File: config.mk
export PLATFORM = ihp-sg13g2
export DESIGN_NAME = refresh_scheduler_flat
export DESIGN_NICKNAME = d
export VERILOG_FILES = /design/src/rtl/refresh_scheduler_if.sv /design/src/rtl/refresh_scheduler.sv /design/src/flat_wrapper.sv
export SDC_FILE = /design/constraint.sdc
export NUM_CORES = 1
export LEC_CHECK = 0
export BUFFER_PORTS_ARGS = -buffer_cell sg13g2_buf_2
export CORE_UTILIZATION = 30
export DETAILED_ROUTE_END_ITERATION = 7
export GPL_ROUTABILITY_DRIVEN = 0
export PLACE_DENSITY = 0.57
export SLEW_MARGIN = 25
export SYNTH_ARGS = -nofsm -noshare
export SYNTH_HDL_FRONTEND = slang
export SYNTH_SLANG_ARGS = --single-unit
File: constraint.sdc
create_clock -name clk -period 1.5 [get_ports clk]
set_input_delay 0 -clock clk [delete_from_list [all_inputs] [get_ports clk]]
set_output_delay 0 -clock clk [all_outputs]
set_load 0.01 [all_outputs]
File: src/rtl/refresh_scheduler_if.sv
// Command-bus handshake between the refresh scheduler, the command arbiter
// and the PHY-facing command stage.
interface refresh_scheduler_if;
  logic       ref_req;
  logic       ref_gnt;
  logic       cmd_valid;
  logic [1:0] cmd;
  logic       cmd_ready;

  modport master (
    output ref_req,
    output cmd_valid,
    output cmd,
    input  ref_gnt,
    input  cmd_ready
  );

  modport slave (
    input  ref_req,
    input  cmd_valid,
    input  cmd,
    output ref_gnt,
    output cmd_ready
  );
endinterface

File: src/rtl/refresh_scheduler.sv
// Refresh scheduler: counts owed refreshes, wins the command bus, issues
// PREA (if banks are open) then REF, honouring tRP/tRFC and draining backlog.
module refresh_scheduler #(
  parameter int unsigned MAX_PENDING = 8,
  parameter int unsigned PEND_W      = 4,
  parameter int unsigned TRP         = 3,
  parameter int unsigned TRFC        = 53
) (
  input  logic                  clk,
  input  logic                  rst_b,
  input  logic                  refresh_flag,
  input  logic                  all_banks_idle,
  refresh_scheduler_if.master   bus,
  output logic [PEND_W-1:0]     pending,
  output logic                  urgent,
  output logic                  ref_busy,
  output logic                  overflow
);

  localparam int unsigned TMAX = (TRP > TRFC) ? TRP : TRFC;
  localparam int unsigned TW   = $clog2(TMAX + 1);

  localparam logic [PEND_W-1:0] MAXP     = PEND_W'(MAX_PENDING);
  localparam logic [PEND_W-1:0] URG_LVL  = PEND_W'(MAX_PENDING - 1);
  localparam logic [1:0]        CMD_NOP  = 2'b00;
  localparam logic [1:0]        CMD_PREA = 2'b01;
  localparam logic [1:0]        CMD_REF  = 2'b10;

  typedef enum logic [2:0] {
    IDLE,
    REQ,
    PREA_CMD,
    WAIT_RP,
    REF_CMD,
    WAIT_RFC
  } state_e;

  state_e            state_q;
  logic [PEND_W-1:0] pending_q, pending_d;
  logic [TW-1:0]     timer_q;
  logic              ref_req_q;
  logic              cmd_valid_q;
  logic [1:0]        cmd_q;
  logic              overflow_q;
  logic              ref_hs;

  assign ref_hs = (state_q == REF_CMD) && cmd_valid_q && bus.cmd_ready;

  // Tick and REF handshake together cancel, even at saturation.
  always_comb begin
    pending_d = pending_q;
    if (refresh_flag && !ref_hs) begin
      if (pending_q != MAXP) pending_d = pending_q + PEND_W'(1);
    end else if (!refresh_flag && ref_hs) begin
      pending_d = pending_q - PEND_W'(1);
    end
  end

  always_ff @(posedge clk or negedge rst_b) begin
    if (!rst_b) begin
      state_q     <= IDLE;
      pending_q   <= '0;
      timer_q     <= '0;
      ref_req_q   <= 1'b0;
      cmd_valid_q <= 1'b0;
      cmd_q       <= CMD_NOP;
      overflow_q  <= 1'b0;
    end else begin
      pending_q <= pending_d;
      if (refresh_flag && (pending_q == MAXP)) overflow_q <= 1'b1;

      case (state_q)
        IDLE: begin
          if (pending_q != '0) begin
            state_q   <= REQ;
            ref_req_q <= 1'b1;
          end
        end
        REQ: begin
          if (bus.ref_gnt) begin
            cmd_valid_q <= 1'b1;
            if (all_banks_idle) begin
              state_q <= REF_CMD;
              cmd_q   <= CMD_REF;
            end else begin
              state_q <= PREA_CMD;
              cmd_q   <= CMD_PREA;
            end
          end
        end
        PREA_CMD: begin
          if (bus.cmd_ready) begin
            state_q     <= WAIT_RP;
            cmd_valid_q <= 1'b0;
            cmd_q       <= CMD_NOP;
            timer_q     <= TW'(TRP - 1);
          end
        end
        // Timer is loaded with delay-1 so the next command lands exactly
        // at handshake cycle + delay.
        WAIT_RP: begin
          if (timer_q == TW'(1)) begin
            state_q     <= REF_CMD;
            cmd_valid_q <= 1'b1;
            cmd_q       <= CMD_REF;
          end else begin
            timer_q <= timer_q - TW'(1);
          end
        end
        REF_CMD: begin
          if (bus.cmd_ready) begin
            state_q     <= WAIT_RFC;
            cmd_valid_q <= 1'b0;
            cmd_q       <= CMD_NOP;
            timer_q     <= TW'(TRFC - 1);
          end
        end
        WAIT_RFC: begin
          if (timer_q == TW'(1)) begin
            if (pending_q != '0) begin
              state_q     <= REF_CMD;
              cmd_valid_q <= 1'b1;
              cmd_q       <= CMD_REF;
            end else begin
              state_q   <= IDLE;
              ref_req_q <= 1'b0;
            end
          end else begin
            timer_q <= timer_q - TW'(1);
          end
        end
        default: begin
          state_q     <= IDLE;
          ref_req_q   <= 1'b0;
          cmd_valid_q <= 1'b0;
          cmd_q       <= CMD_NOP;
        end
      endcase
    end
  end

  assign bus.ref_req   = ref_req_q;
  assign bus.cmd_valid = cmd_valid_q;
  assign bus.cmd       = cmd_q;
  assign pending       = pending_q;
  assign urgent        = (pending_q >= URG_LVL);
  assign ref_busy      = (state_q != IDLE);
  assign overflow      = overflow_q;

endmodule

File: src/flat_wrapper.sv
// flat-port wrapper written by rule: the top's interface ports become plain ports
module refresh_scheduler_flat 
#(
  parameter int unsigned MAX_PENDING = 8,
  parameter int unsigned PEND_W      = 4,
  parameter int unsigned TRP         = 3,
  parameter int unsigned TRFC        = 53
)
  (clk, rst_b, refresh_flag, all_banks_idle, pending, urgent, ref_busy, overflow, bus_ref_req, bus_cmd_valid, bus_cmd, bus_ref_gnt, bus_cmd_ready);
  refresh_scheduler_if bus_i ();
  input  logic clk;
  input  logic rst_b;
  input  logic refresh_flag;
  input  logic all_banks_idle;
  output logic [PEND_W-1:0] pending;
  output logic urgent;
  output logic ref_busy;
  output logic overflow;
  output wire logic [$bits(bus_i.ref_req)-1:0] bus_ref_req;
  output wire logic [$bits(bus_i.cmd_valid)-1:0] bus_cmd_valid;
  output wire logic [$bits(bus_i.cmd)-1:0] bus_cmd;
  input wire logic [$bits(bus_i.ref_gnt)-1:0] bus_ref_gnt;
  input wire logic [$bits(bus_i.cmd_ready)-1:0] bus_cmd_ready;
  assign bus_ref_req = bus_i.ref_req;
  assign bus_cmd_valid = bus_i.cmd_valid;
  assign bus_cmd = bus_i.cmd;
  assign bus_i.ref_gnt = bus_ref_gnt;
  assign bus_i.cmd_ready = bus_cmd_ready;
  refresh_scheduler #(.MAX_PENDING(MAX_PENDING), .PEND_W(PEND_W), .TRP(TRP), .TRFC(TRFC)) u_core (.clk(clk), .rst_b(rst_b), .refresh_flag(refresh_flag), .all_banks_idle(all_banks_idle), .bus(bus_i), .pending(pending), .urgent(urgent), .ref_busy(ref_busy), .overflow(overflow));
endmodule
Word-level counts from Yosys, hierarchy flattened
Cells that the tools add are included.
W data, S select, Z words.
{"block": "totals", "ff_bits": 18, "latchBits": 0, "mem_bits_rw": 0, "rom_bits": 0, "memories": 0}
{"block": "op_classes", "n_addsub": 3, "n_mul": 0, "div_mod_pow": 0, "magnitude_cmp": 1, "n_eq_ne": 19, "shift": 0, "muxes": 32, "bitwise_logic": 2, "n_reduce_logical": 20}
{"op": "$mux W3", "count": 8}
{"op": "$mux W6", "count": 3}
{"op": "$pmux W3 S6", "count": 1}
{"op": "$pmux W6 S3", "count": 1}
{"op": "$mux W2", "count": 6}
{"op": "$mux W4", "count": 3}
{"op": "$ne A2 B2 Y1 const B", "count": 6}
{"op": "$reduce_and A6 Y1", "count": 2}
{"op": "$ne A2 B1 Y1 const B", "count": 5}
{"op": "$pmux W2 S5", "count": 1}
{"op": "$reduce_and A4 Y1", "count": 2}
{"op": "$mux W1", "count": 7}
{"op": "$eq A3 B2 Y1 const B", "count": 2}
{"op": "$eq A3 B3 Y1 const B", "count": 2}
{"op": "$eq A6 B1 Y1 const B", "count": 1}
{"op": "$reduce_bool A3 Y1", "count": 2}
{"op": "$sub A6 B1 Y6 const B", "count": 1}
{"op": "$logic_and A1 B1 Y1", "count": 5}
{"op": "$pmux W1 S5", "count": 1}
{"op": "$add A4 B1 Y4 const B", "count": 1}
{"op": "$eq A4 B4 Y1 const B", "count": 1}
{"op": "$ge A4 B3 Y1 const B", "count": 1}
{"op": "$ne A4 B4 Y1 const B", "count": 1}
{"op": "$reduce_bool A4 Y1", "count": 1}
{"op": "10 further kinds", "count": 13}

Longest topological paths before layout
Gate-level depths: netlist of the first run.
{"block": "logic_depth", "word_depth": 7, "ltp_mapped": 7, "ltp_nobuf": 5}

Worst setup path before layout of the first run
Ideal clock, no wire load.
{"block": "synth_path", "kind": "reg-to-reg", "from": "register u_core.timer_q[2]", "to": "register u_core.cmd_valid_q (netlist: u_core.bus.cmd_valid)", "setup_ns": 0.118, "arrival_ns": 0.969, "t_required_ns": 1.382, "slack_ns": 0.413, "stages_incl_launch_ff": 6, "path_buffers": 0, "cell_sequence": "dfrbpq_1 -> nor4_2 -> nand2_2 -> o21ai_1 -> nand4_1 -> mux2_1"}
{"block": "synth_between", "elab_chain_cells": 3, "word_cells_on_any_way": 4, "cone_classes": "eq/ne: 3; reduce/logical: 1"}
{"item": "from (decl)", "line": "refresh_scheduler.sv:40", "rtl": "logic [TW-1:0] timer_q;"}
{"item": "from (signal assigned)", "line": "refresh_scheduler.sv:96", "rtl": "timer_q <= TW'(TRP - 1);"}
{"item": "from (signal assigned)", "line": "refresh_scheduler.sv:107", "rtl": "timer_q <= timer_q - TW'(1);"}
{"item": "from (signal assigned)", "line": "refresh_scheduler.sv:115", "rtl": "timer_q <= TW'(TRFC - 1);"}
{"item": "$eq A6 B1 Y1 (*)", "line": "refresh_scheduler.sv:102, refresh_scheduler.sv:119"}
{"item": "$ne A2 B1 Y1 (no line)"}
{"item": "$reduce_and A6 Y1 (no line) (*)"}
{"item": "to (signal assigned)", "line": "refresh_scheduler.sv:104", "rtl": "cmd_valid_q <= 1'b1;"}
{"item": "to (signal assigned)", "line": "refresh_scheduler.sv:113", "rtl": "cmd_valid_q <= 1'b0;"}
{"item": "to (signal assigned)", "line": "refresh_scheduler.sv:122", "rtl": "cmd_valid_q <= 1'b1;"}
{"item": "to (decl)", "line": "refresh_scheduler.sv:42", "rtl": "logic cmd_valid_q;"}
Mark *: on every way between the ends. The rest lies on a longest branch, timed or not.
A chain may end at the register's enable or synchronous reset.

Worst setup path in the final report of the first run
{"block": "layout_path", "from": "register u_core.state_q[1]", "to": "register u_core.pending_q[2] (netlist: u_core.pending[2])"}
{"block": "layout_between", "elab_chain_cells": 7, "word_cells_on_any_way": 10, "cone_classes": "eq/ne: 2; mux: 1; reduce/logical: 7"}
{"item": "from (decl)", "line": "refresh_scheduler.sv:38", "rtl": "state_e state_q;"}
{"item": "from (signal assigned)", "line": "refresh_scheduler.sv:61", "rtl": "state_q <= IDLE;"}
{"item": "from (signal assigned)", "line": "refresh_scheduler.sv:75", "rtl": "state_q <= REQ;"}
{"item": "from (signal assigned)", "line": "refresh_scheduler.sv:83", "rtl": "state_q <= REF_CMD;"}
{"item": "$eq A3 B3 Y1 (*)", "line": "refresh_scheduler.sv:47", "rtl": "assign ref_hs = (state_q == REF_CMD) && cmd_valid_q && bus.cmd_ready;"}
{"item": "$logic_and A1 B1 Y1 (*) (2 in series)", "line": "refresh_scheduler.sv:47"}
{"item": "$logic_not A1 Y1", "line": "refresh_scheduler.sv:52", "rtl": "if (refresh_flag && !ref_hs) begin"}
{"item": "$logic_and A1 B1 Y1", "line": "refresh_scheduler.sv:52"}
{"item": "$ne A2 B2 Y1 (no line) / $reduce_bool A2 Y1 (equally long branches)"}
{"item": "$reduce_and A2 Y1 (no line)"}
{"item": "to (signal assigned)", "line": "refresh_scheduler.sv:69", "rtl": "pending_q <= pending_d;"}
{"item": "to (decl)", "line": "refresh_scheduler.sv:39", "rtl": "logic [PEND_W-1:0] pending_q, pending_d;"}
Marked as above.

==> out/metrics.cfg, run 1 <==
[power]
leakagePower_nw=275
power_w=0.00223
p_per_area_nw_per_um2=988
vdd.ir_drop.worst_uv=35100

[timing]
rsz0062_at_grt=false
finalSetupViolations=0
timing.fmax_mhz=778
period_share=0.857
maxSlewViolCount=0
drv_fanout=0
finalWorstSetupSlack_ns=0.214
finalSetupTns_ns=0
relSlewSlack=0.859
tightest_slew_ns=0.354
min_period_ns=1.29
skew_ns=0.00347
final_hold_viol_count=0

[clocking]
cts_root_buffer=buf_4
cts_max_path_buffers=2
clk_latency_ns=0.19
cts.clk_slew.worst_paths_ns=0.04
htreeDepth=2
postCtsSetupBuffers=0
cts_tree=built
clkSinkCount=18
numCtsBuffers=5

[placement]
port_buffers=16
pre_cts_ws_ns=0.248
post-dp-hpwl_mm=2.87
place_area_um2=2160

[worst_hold_path]
worstHoldPathCells=2
min_path_type=in -> reg

[layout]
fin_area_um2=2260
drive_above_1_share=0.163
fillers=435
final_nets=166
syn_to_final_growth_pct=10.9
n_antenna_cell=0

[worst_setup_path]
critPathMaxStageDelay_ns=0.37
end_kind=flop
reg2reg_depth=5
critPathMostFrequentCell=nor2_1
crit_type=reg -> reg
cp.required_ns=1.56
worstPathCellList=nor2_1 > nand4_1 > and4_1 > nor2_1 > xnor2_1
startpoint_type=flop
slowest_stage=nand4_1
arrival_ns=1.35
worstPathMaxFanout=8

[yosys]
yosys.cell_types.count=27
ys_ff_latch=18
synth_compound_area_frac=0.151
synthXorXnorAreaFrac=0.0356
netlist_area_um2=2040
synth.net_count=138
synth_comb_area_leader=simple AND/OR/NAND/NOR gates
syn_avg_cell_area_um2=15.4
synth_seq_area_share=0.433
syn_inst=132
yosys.area_share.simple=0.277
ys.warnings.count=1
synth.mux.area_fraction=0.0356

[drt]
wire_per_inst_um=23.1
vias=1021
wl_mm=3.70
postRouteAntennaNets=0
drc_errors=0
first_pass_iters=4
vias_per_cell=6.38
drtIter0Drc=147

[floorplan]
fp.dieArea_um2=13800
start_util=0.313
ios=17
placementRows=21
fp.dieH_um=117
die_w_um=117
coreArea_um2=6520
tapcell.inserted=0

[global_route]
grt_pass1_wl_mm=6.14
grt_antenna_before_repair=0
grt_pass1_vias=1028
grt_max_degree=9
grt-ovfl-total=0
track_usage=0.0400

[run]
max-cap-violations=0

[outcome]
status=completed

==> layer usage <==
metal / track usage / vias up / wire length (µm)
Metal1: - / 533 / -
Metal2: 0.0978 / 461 / 1910
Metal3: 0.0661 / 25 / 1730
Metal4: 0 / 2 / 51
Metal5: 0 / - / 3
==> cells in the mapped netlist <==
library cell / count / area [µm²]
nor2_1: 10 / 72.6
nor2b_1: 4 / 36.3
inv_1: 6 / 32.7
dfrbpq_1: 18 / 882
nand2_2: 1 / 10.9
nand3b_1: 2 / 25.4
and4_1: 1 / 14.5
buf_1: 2 / 14.5
nand2b_1: 8 / 72.6
nand3_1: 6 / 54.4
buf_4: 3 / 43.5
nor2b_2: 1 / 12.7
buf_8: 2 / 47.2
a21o_1: 2 / 25.4
a22oi_1: 5 / 54.2
xnor2_1: 2 / 29.0
nor4_1: 2 / 21.8
nor3_1: 3 / 27.2
mux2_1: 4 / 72.6
o21ai_1: 13 / 118
and2_1: 3 / 27.2
a221oi_1: 2 / 29.0
xor2_1: 3 / 43.5
nand4_1: 4 / 43.5
nor4_2: 2 / 43.5
a21oi_1: 9 / 81.6
nand2_1: 14 / 102
==> kinds of logic after synthesis <==
| logic type | Yosys count |
|---|---|
| AOI/OAI and AO/OA | 31 |
| xor gates and xnor gates | 5 |
| buffers and inverters | 13 |
| DFF | 18 |
| muxes | 4 |
| and+or+nand+nor | 61 |
==> power by group <==
part / internal [W] / switching [W]
clock network: 0.000126 / 0.000115
registers: 0.000942 / 0.000161
logic: 0.000414 / 0.000472
==> worst max-delay path, delay by kind of cell, from the launching register on <==
| kind | cells | cell delay [ns] |
|---|---|---|
| AND/OR/NAND/NOR | 4 | 0.83 |
| flip-flops | 1 | 0.24 |
| XOR/XNOR | 1 | 0.09 |
==> cell type report <==
type,instances,area (µm²),share of cell area
inverter,6,32.7,0.0145
timing repair buffer,28,243,0.108
sequential,18,882,0.390
multi-input combinational,101,1020,0.451
clock buffer,5,72.6,0.0321
clock inverter,2,10.9,0.00482
==> placed cells by master, fill, tap and decap left out, types with 5 or more instances in the layout <==
cell type / synthesis / layout
o21ai_1: 13 / 13
dfrbpq_1: 18 / 18
nor2_1: 10 / 10
nand3_1: 6 / 6
buf_1: 2 / 10
buf_2: 0 / 17
nand2b_1: 8 / 8
nand2_1: 14 / 14
buf_4: 3 / 5
a22oi_1: 5 / 5
a21oi_1: 9 / 9
inv_1: 6 / 8
==> state kept, by name, indices dropped and copies added (netlist names) <==
name and count:
u_core.bus.cmd 2, u_core.state_q 3, u_core.pending 4, u_core.overflow 1
u_core.bus.ref_req 1, u_core.bus.cmd_valid 1, u_core.timer_q 6
==> repair_timing <==
item / CTS / global route
resized for setup: 0 / 0
hold buffers: 0 / 1
endpoints found under the hold margin: 0 / 2
==> per-stage QoR <==
stage,hold WS [ns],utilization,cells
6_report,0.0140,0.347,160
5_1_grt,0.0160,0.347,160
4_1_cts,0.00188,0.344,159
3_5_place_dp,0.200,0.331,152
3_3_place_gp,0.197,0.331,152
2_1_floorplan,0.0809,-,132
==> final timing paths <==
path	from	end	slack, ns
setup / recovery	u_core.state_q[1]$_DFFE_PN0P_	u_core.pending[2]$_DFFE_PN0P_	0.21
hold / removal	refresh_flag	u_core.pending[0]$_DFFE_PN0P_	0.01
setup reg to reg	u_core.state_q[1]$_DFFE_PN0P_	u_core.pending[2]$_DFFE_PN0P_	0.21
hold reg to reg	u_core.overflow$_DFFE_PN0P_	u_core.overflow$_DFFE_PN0P_	0.29
max in group asynchronous	rst_b	u_core.bus.cmd[0]$_DFFE_PN0P_	0.83
min in group asynchronous	rst_b	u_core.pending[0]$_DFFE_PN0P_	0.37
Note: power is estimated with default switching activity, not from simulation.
==> inputs of run 2 (changes only) <==
- ABC_AREA: default -> 1
- CELL_PAD_IN_SITES_DETAIL_PLACEMENT: default -> 0
- CELL_PAD_IN_SITES_GLOBAL_PLACEMENT: default -> 2
- PLACE_DENSITY: 0.57 -> 0.8
==> run 2 against run 1 <==
  * Setup slack improved by 0.097 ns
  * Routed wire length grew 5.6%
  * Area after synthesis grew 3.6%
  * Flip-flop and latch count stayed put
  * Sequential share of layout area is 0.95 points lower
  * Power up 2.7%
  * Maximum frequency rose by 8.1%
  * Sequential power hardly changed
  * Critical path depth grew 5
==> out/metrics.cfg, run 2 <==
[placement]
port_buffers=16  ; unchanged
post-dp-hpwl_mm=3.06  ; +6.5%

[worst_setup_path]
startpoint_type=flop
r2r-start=u_core.state_q[0]$_DFFE_PN0P_
reg2reg_depth=10  ; +5
crit_type=reg -> reg
worstPathMaxFanout=8  ; unchanged
cp.required_ns=1.57  ; about the same
reg2reg_slack_ns=0.31  ; +0.10 ns
arrival_ns=1.26  ; -0.09 ns
r2r-end=u_core.timer_q[5]$_DFFE_PN0P_
end_kind=flop

[yosys]
syn_avg_cell_area_um2=12.9  ; -17%
ys.warnings.count=1  ; unchanged
ys_ff_latch=18  ; unchanged
syn_inst=164  ; +24%
yosys-top-cells-area=dfrbpq_1 42%, nand2_1 19%, nand3_1 7.3%, nor2_1 4.8%, inv_1 3.9%
synth_top_area_cell=dfrbpq_1
synth_top_area_share=0.418  ; -0.0149
synth_common_cells=54 x nand2_1, 18 x dfrbpq_1, 17 x nand3_1
netlist_area_um2=2110  ; +3.6%
yosys.cell_types.count=22  ; -19%
synth.most_common_cell=nand2_1
synth_flop_cell=dfrbpq_1
synth.net_count=170  ; +23%
synth_seq_area_share=0.418  ; -0.0149

[drt]
wl_mm=3.91  ; +5.6%
vias_per_cell=5.72  ; -10%
vias=1081  ; +5.9%
drc_errors=0  ; unchanged
postRouteAntennaNets=0  ; unchanged
drtIter0Drc=107  ; -27%
wire_per_inst_um=20.7  ; -11%
first_pass_iters=4  ; unchanged

[clocking]
clk_latency_ns=0.19  ; about the same
cts_tree=built
clkSinkCount=18  ; unchanged
numCtsBuffers=5  ; unchanged
postCtsSetupBuffers=0  ; unchanged
cts_root_buffer=buf_4
postCtsHoldBufs=0  ; unchanged
cts.clk_slew.worst_paths_ns=0.04  ; about the same
ctsResizeCount=0  ; unchanged
htreeDepth=2  ; unchanged
cts_max_path_buffers=2  ; unchanged

[timing]
drv_fanout=0  ; unchanged
finalSetupViolations=0  ; unchanged
timing.fmax_mhz=841  ; +8.1%
min_period_ns=1.19  ; -0.0965 ns
finalSetupTns_ns=0  ; unchanged
rsz0062_at_grt=false
maxSlewViolCount=0  ; unchanged
period_share=0.793  ; -0.0643
tightest_slew_ns=0.256  ; -0.0984 ns
skew_ns=0.00300  ; -0.000463 ns
final_hold_viol_count=0  ; unchanged
relSlewSlack=0.898  ; +0.0393
hold_ws_ns=0.0183  ; +0.00430 ns

[power]
vdd.ir_drop.worst_uv=4460  ; -87%
p_per_area_nw_per_um2=991  ; +0.25%
leakagePower_nw=274  ; -0.13%

[global_route]
grt_max_degree=9  ; unchanged
grt_pass1_vias=1126  ; +9.5%
grt_antenna_before_repair=0  ; unchanged
grt-ovfl-total=0  ; unchanged
grt_pass1_wl_mm=6.57  ; +7.0%
track_usage=0.0424  ; +0.00243

[floorplan]
ios=17  ; unchanged
coreArea_um2=6630  ; +1.8%
placementRows=21  ; unchanged
die_w_um=119  ; +1.2%
fp.dieH_um=119  ; +1.2%
start_util=0.318  ; +0.00556
fp.dieArea_um2=14100  ; +2.5%
tapcell.inserted=0  ; unchanged

[layout]
syn_to_final_growth_pct=9.72
regMostFlops=u_core.timer_q
final_util=0.349  ; +0.00251
n_antenna_cell=0  ; unchanged
final_cell_mix=54 x nand2_1, 18 x dfrbpq_1, 17 x inv_1, 17 x nand3_1, 16 x buf_2
final_nets=195  ; +17%
largest_reg_flops=6  ; unchanged
drive_above_1_share=0.190  ; +0.0280
layout_commonest_cell=nand2_1

[worst_hold_path]
min_path_type=in -> async

[run]
max-cap-violations=0  ; unchanged

[outcome]
status=completed

[run 2: cells by family after synthesis]
kind of cell,Yosys count,share of synthesized area
AO/OA/AOI/OAI,16,0.0731
AND/OR/NAND/NOR,108,0.418
flip-flops,18,0.418
XOR/XNOR,2,0.0138
buffers and inverters,20,0.0774
[run 2: critical path: stages (launching register included)]
cell and delay, ns:
dfrbpq_1 0.30, inv_2 0.08, nor2_1 0.10, nand2_1 0.09, nand2_1 0.06, nand2_1 0.12
nand2_2 0.08, nand2_2 0.08, inv_1 0.07, nand2_1 0.06, nand2_1 0.04
[run 2: cell type report]
cell class | instances | area (µm²)
Clock buffer | 5 | 72.6
Clock inverter | 2 | 10.9
Fill cell | 463 | 4310
Inverter | 19 | 118
Multi-Input combinational cell | 126 | 1070
Sequential cell | 18 | 882
Timing Repair Buffer | 19 | 167
[run 2: per-stage QoR]
| stage | setup slack (ns) | instances | area, µm² | total power [W] |
|---|---|---|---|---|
| floorplan | 0.540 | 164 | 2110 | 0.00179 |
| global placement | 0.333 | 182 | 2230 | 0.00205 |
| detailed placement | 0.296 | 182 | 2230 | 0.00206 |
| CTS | 0.273 | 189 | 2320 | 0.00231 |
| global route | 0.132 | 189 | 2320 | 0.00249 |
| finish | 0.311 | 189 | 2320 | 0.00229 |
[run 2: power breakdown]
| group | switching, W | internal (W) |
|---|---|---|
| registers | 0.000142 | 0.000961 |
| logic | 0.000579 | 0.000370 |
| clock network | 0.000114 | 0.000126 |
| total | 0.000835 | 0.00146 |
[run 2: worst max path at each step]
stage                             startpoint                             to  slack, ns
2_1_floorplan  u_core.state_q[1]$_DFFE_PN0P_  u_core.state_q[2]$_DFFE_PN0P_       0.54
3_3_place_gp   u_core.state_q[2]$_DFFE_PN0P_  u_core.pending[3]$_DFFE_PN0P_       0.33
3_5_place_dp   u_core.state_q[2]$_DFFE_PN0P_  u_core.pending[2]$_DFFE_PN0P_       0.30
4_1_cts        u_core.state_q[2]$_DFFE_PN0P_  u_core.pending[2]$_DFFE_PN0P_       0.27
5_1_grt        u_core.state_q[0]$_DFFE_PN0P_  u_core.timer_q[5]$_DFFE_PN0P_       0.13
6_report       u_core.state_q[0]$_DFFE_PN0P_  u_core.timer_q[5]$_DFFE_PN0P_       0.31
[run 2: layer usage]
metal   routed length (µm)  track usage  vias to the layer above  share of wire
Metal5                   0            0                        -              0
Metal4                 109      0.00101                        0          0.028
Metal3                1730       0.0668                        8           0.44
Metal2                2070        0.107                      487           0.53
Metal1                   -            -                      586              -
==> inputs of run 3 (changes only) <==
- clock period: 1.5 -> 1.2 ns (I/O delays scaled with it)
==> run 3 against run 2 <==
  * Sequential power up 25%
  * Routed wire length down 5.3%
  * Via count shrank 1.5%
==> out/metrics.cfg, run 3 (synthesis gave the netlist of run 2 again) <==
[outcome]
status=completed

[floorplan]
start_util=0.318  ; unchanged
tapcell.inserted=0  ; unchanged
placementRows=21  ; unchanged
ios=17  ; unchanged
coreArea_um2=6630  ; unchanged
fp.dieH_um=119  ; unchanged
fp.dieArea_um2=14100  ; unchanged
die_w_um=119  ; unchanged

[global_route]
grt_antenna_before_repair=0  ; unchanged
track_usage=0.0393  ; -0.00313
grt-ovfl-total=0  ; unchanged
grt_max_degree=9  ; unchanged
grt_pass1_vias=1099  ; -2.4%
grt_pass1_wl_mm=6.20  ; -5.7%

[drt]
drc_errors=0  ; unchanged
postRouteAntennaNets=0  ; unchanged
vias_per_cell=5.49  ; -4.0%
wire_per_inst_um=19.1  ; -7.7%
vias=1065  ; -1.5%
wl_mm=3.70  ; -5.3%
first_pass_iters=4  ; unchanged
drtIter0Drc=55  ; -49%

[worst_setup_path]
critPathMostFrequentCell=nand2_1
critPathTopFamily=simple AND/OR/NAND/NOR gates
slowest_stage=dfrbpq_1
r2r-start=u_core.timer_q[0]$_DFFE_PN0P_
end_kind=flop
worstPathMaxFanout=8  ; unchanged
critPathMaxStageDelay_ns=0.25  ; -0.05 ns
reg2reg_depth=10  ; unchanged
arrival_ns=1.16  ; -0.10 ns
r2r-end=u_core.state_q[2]$_DFFE_PN0P_
cp.required_ns=1.27  ; -0.30 ns
startpoint_type=flop
crit_type=reg -> reg
reg2reg_slack_ns=0.11  ; -0.20 ns
crit_buf_inv=2  ; unchanged
worstPathCellList=inv_4 > nor2_1 > nand3_1 > buf_4 > nand2_1 > nand2_1 > nor2_2 > nand2_2 > nand2_1 > nand2_1

[placement]
post-dp-hpwl_mm=3.01  ; -1.8%
port_buffers=16  ; unchanged
pre_cts_ws_ns=0.0512  ; -0.245 ns

[layout]
regMostFlops=u_core.timer_q
n_antenna_cell=0  ; unchanged
seqCellArea_um2=885  ; +0.41%
syn_to_final_growth_pct=12.6
layout_commonest_cell=nand2_1
largest_reg_flops=6  ; unchanged
multi_input_area_um2=1070  ; +0.34%
final_nets=200  ; +2.6%
drive_above_1_share=0.206  ; +0.0157
fillers=456  ; -1.5%
final_cell_mix=54 x nand2_1, 17 x inv_1, 17 x nand3_1

[power]
leakagePower_nw=271  ; -1.1%
p_per_area_nw_per_um2=1210  ; +22%
vdd.ir_drop.worst_uv=9520  ; +110%

[clocking]
cts_root_buffer=buf_4
cts_tree=built
htreeDepth=2  ; unchanged
clk_latency_ns=0.19  ; about the same
clkSinkCount=18  ; unchanged
cts_max_path_buffers=2  ; unchanged
numCtsBuffers=5  ; unchanged
cts.clk_slew.worst_paths_ns=0.04  ; about the same

[worst_hold_path]
min_path_type=in -> reg
worstHoldPathCells=4
hold_end=u_core.bus.cmd[0]$_DFFE_PN0P_
min_from=all_banks_idle

[timing]
rsz0062_at_grt=false
final_hold_viol_count=0  ; unchanged
relSlewSlack=0.902  ; +0.00368
finalWorstSetupSlack_ns=0.111  ; -0.200 ns
tightest_slew_ns=0.246  ; -0.00922 ns
period_share=0.908  ; +0.115
drv_fanout=0  ; unchanged
finalSetupViolations=0  ; unchanged
maxSlewViolCount=0  ; unchanged
timing.fmax_mhz=918  ; +9.2%
min_period_ns=1.09  ; -0.100 ns
finalSetupTns_ns=0  ; unchanged
skew_ns=0.00638  ; +0.00338 ns

[run]
max-cap-violations=0  ; unchanged

==> run 3: cell types whose count changed in the layout (fill, tap and decap cells not counted) <==
| cell | previous run | this run |
|---|---|---|
| nor2b_1 | 1 | 0 |
| dfrbpq_1 | 18 | 16 |
| buf_4 | 5 | 6 |
| buf_1 | 3 | 6 |
| nor2b_2 | 0 | 1 |
| dfrbpq_2 | 0 | 2 |
| dlygate4sd3_1 | 0 | 1 |
==> run 3: final cells by class <==
class	count	area share
clock buffer	5	0.0306
multi-input combinational	126	0.450
inverter	19	0.0497
clock inverter	2	0.00458
sequential	18	0.373
timing repair buffer	24	0.0924
==> run 3: repair_timing <==
| item | in CTS | in global routing |
|---|---|---|
| hold buffers | 0 | 1 |
| gates resized for setup | 0 | 3 |
| setup buffers | 0 | 1 |
| endpoints found under the hold margin | 0 | 2 |
| endpoints found under the setup margin | 0 | 8 |
==> run 3: worst max path at each step <==
stage | startpoint | cells past startpoint | slack [ns] | to
finish | u_core.timer_q[0]$_DFFE_PN0P_ | 10 | 0.11 | u_core.state_q[2]$_DFFE_PN0P_
global placement | u_core.timer_q[0]$_DFFE_PN0P_ | 7 | 0.05 | u_core.state_q[2]$_DFFE_PN0P_
CTS | u_core.timer_q[0]$_DFFE_PN0P_ | 9 | 0.04 | u_core.state_q[2]$_DFFE_PN0P_
global route | u_core.pending[1]$_DFFE_PN0P_ | 7 | 0.007 | u_core.bus.ref_req$_DFFE_PN0P_
detailed placement | u_core.timer_q[0]$_DFFE_PN0P_ | 9 | 0.05 | u_core.state_q[2]$_DFFE_PN0P_
floorplan | u_core.state_q[1]$_DFFE_PN0P_ | 10 | 0.24 | u_core.state_q[2]$_DFFE_PN0P_
==> run 3: power by group <==
| part | switching (W) | internal, W |
|---|---|---|
| Combinational | 0.000712 | 0.000482 |
| Clock | 0.000150 | 0.000158 |
| Sequential | 0.000170 | 0.00121 |
==> run 3: layer usage <==
layer | wire, µm | share of wire | track usage | vias to the layer above
Metal5 | 0 | 0 | 0 | -
Metal4 | 29 | 0.0078 | 0 | 0
Metal3 | 1670 | 0.45 | 0.0666 | 9
Metal2 | 2000 | 0.54 | 0.0937 | 461
Metal1 | - | - | - | 595
==> run 3: per-stage QoR <==
stage               instance area, µm²  total power [W]  hold slack [ns]  utilization  instances
floorplan                         2110          0.00223           0.0970            -        164
global placement                  2250          0.00257            0.196        0.340        185
detailed placement                2250          0.00257            0.201        0.340        185
CTS                               2340          0.00289          0.00788        0.352        192
global route                      2380          0.00313           0.0676        0.358        194
finish                            2380          0.00288           0.0507        0.358        194
==> run 3: worst register-to-register path: cells and delay by family (launching register included) <==
kind	cells	stage delay (ns)
buffers and inverters	2	0.15
and+or+nand+nor	8	0.59
DFF	1	0.25
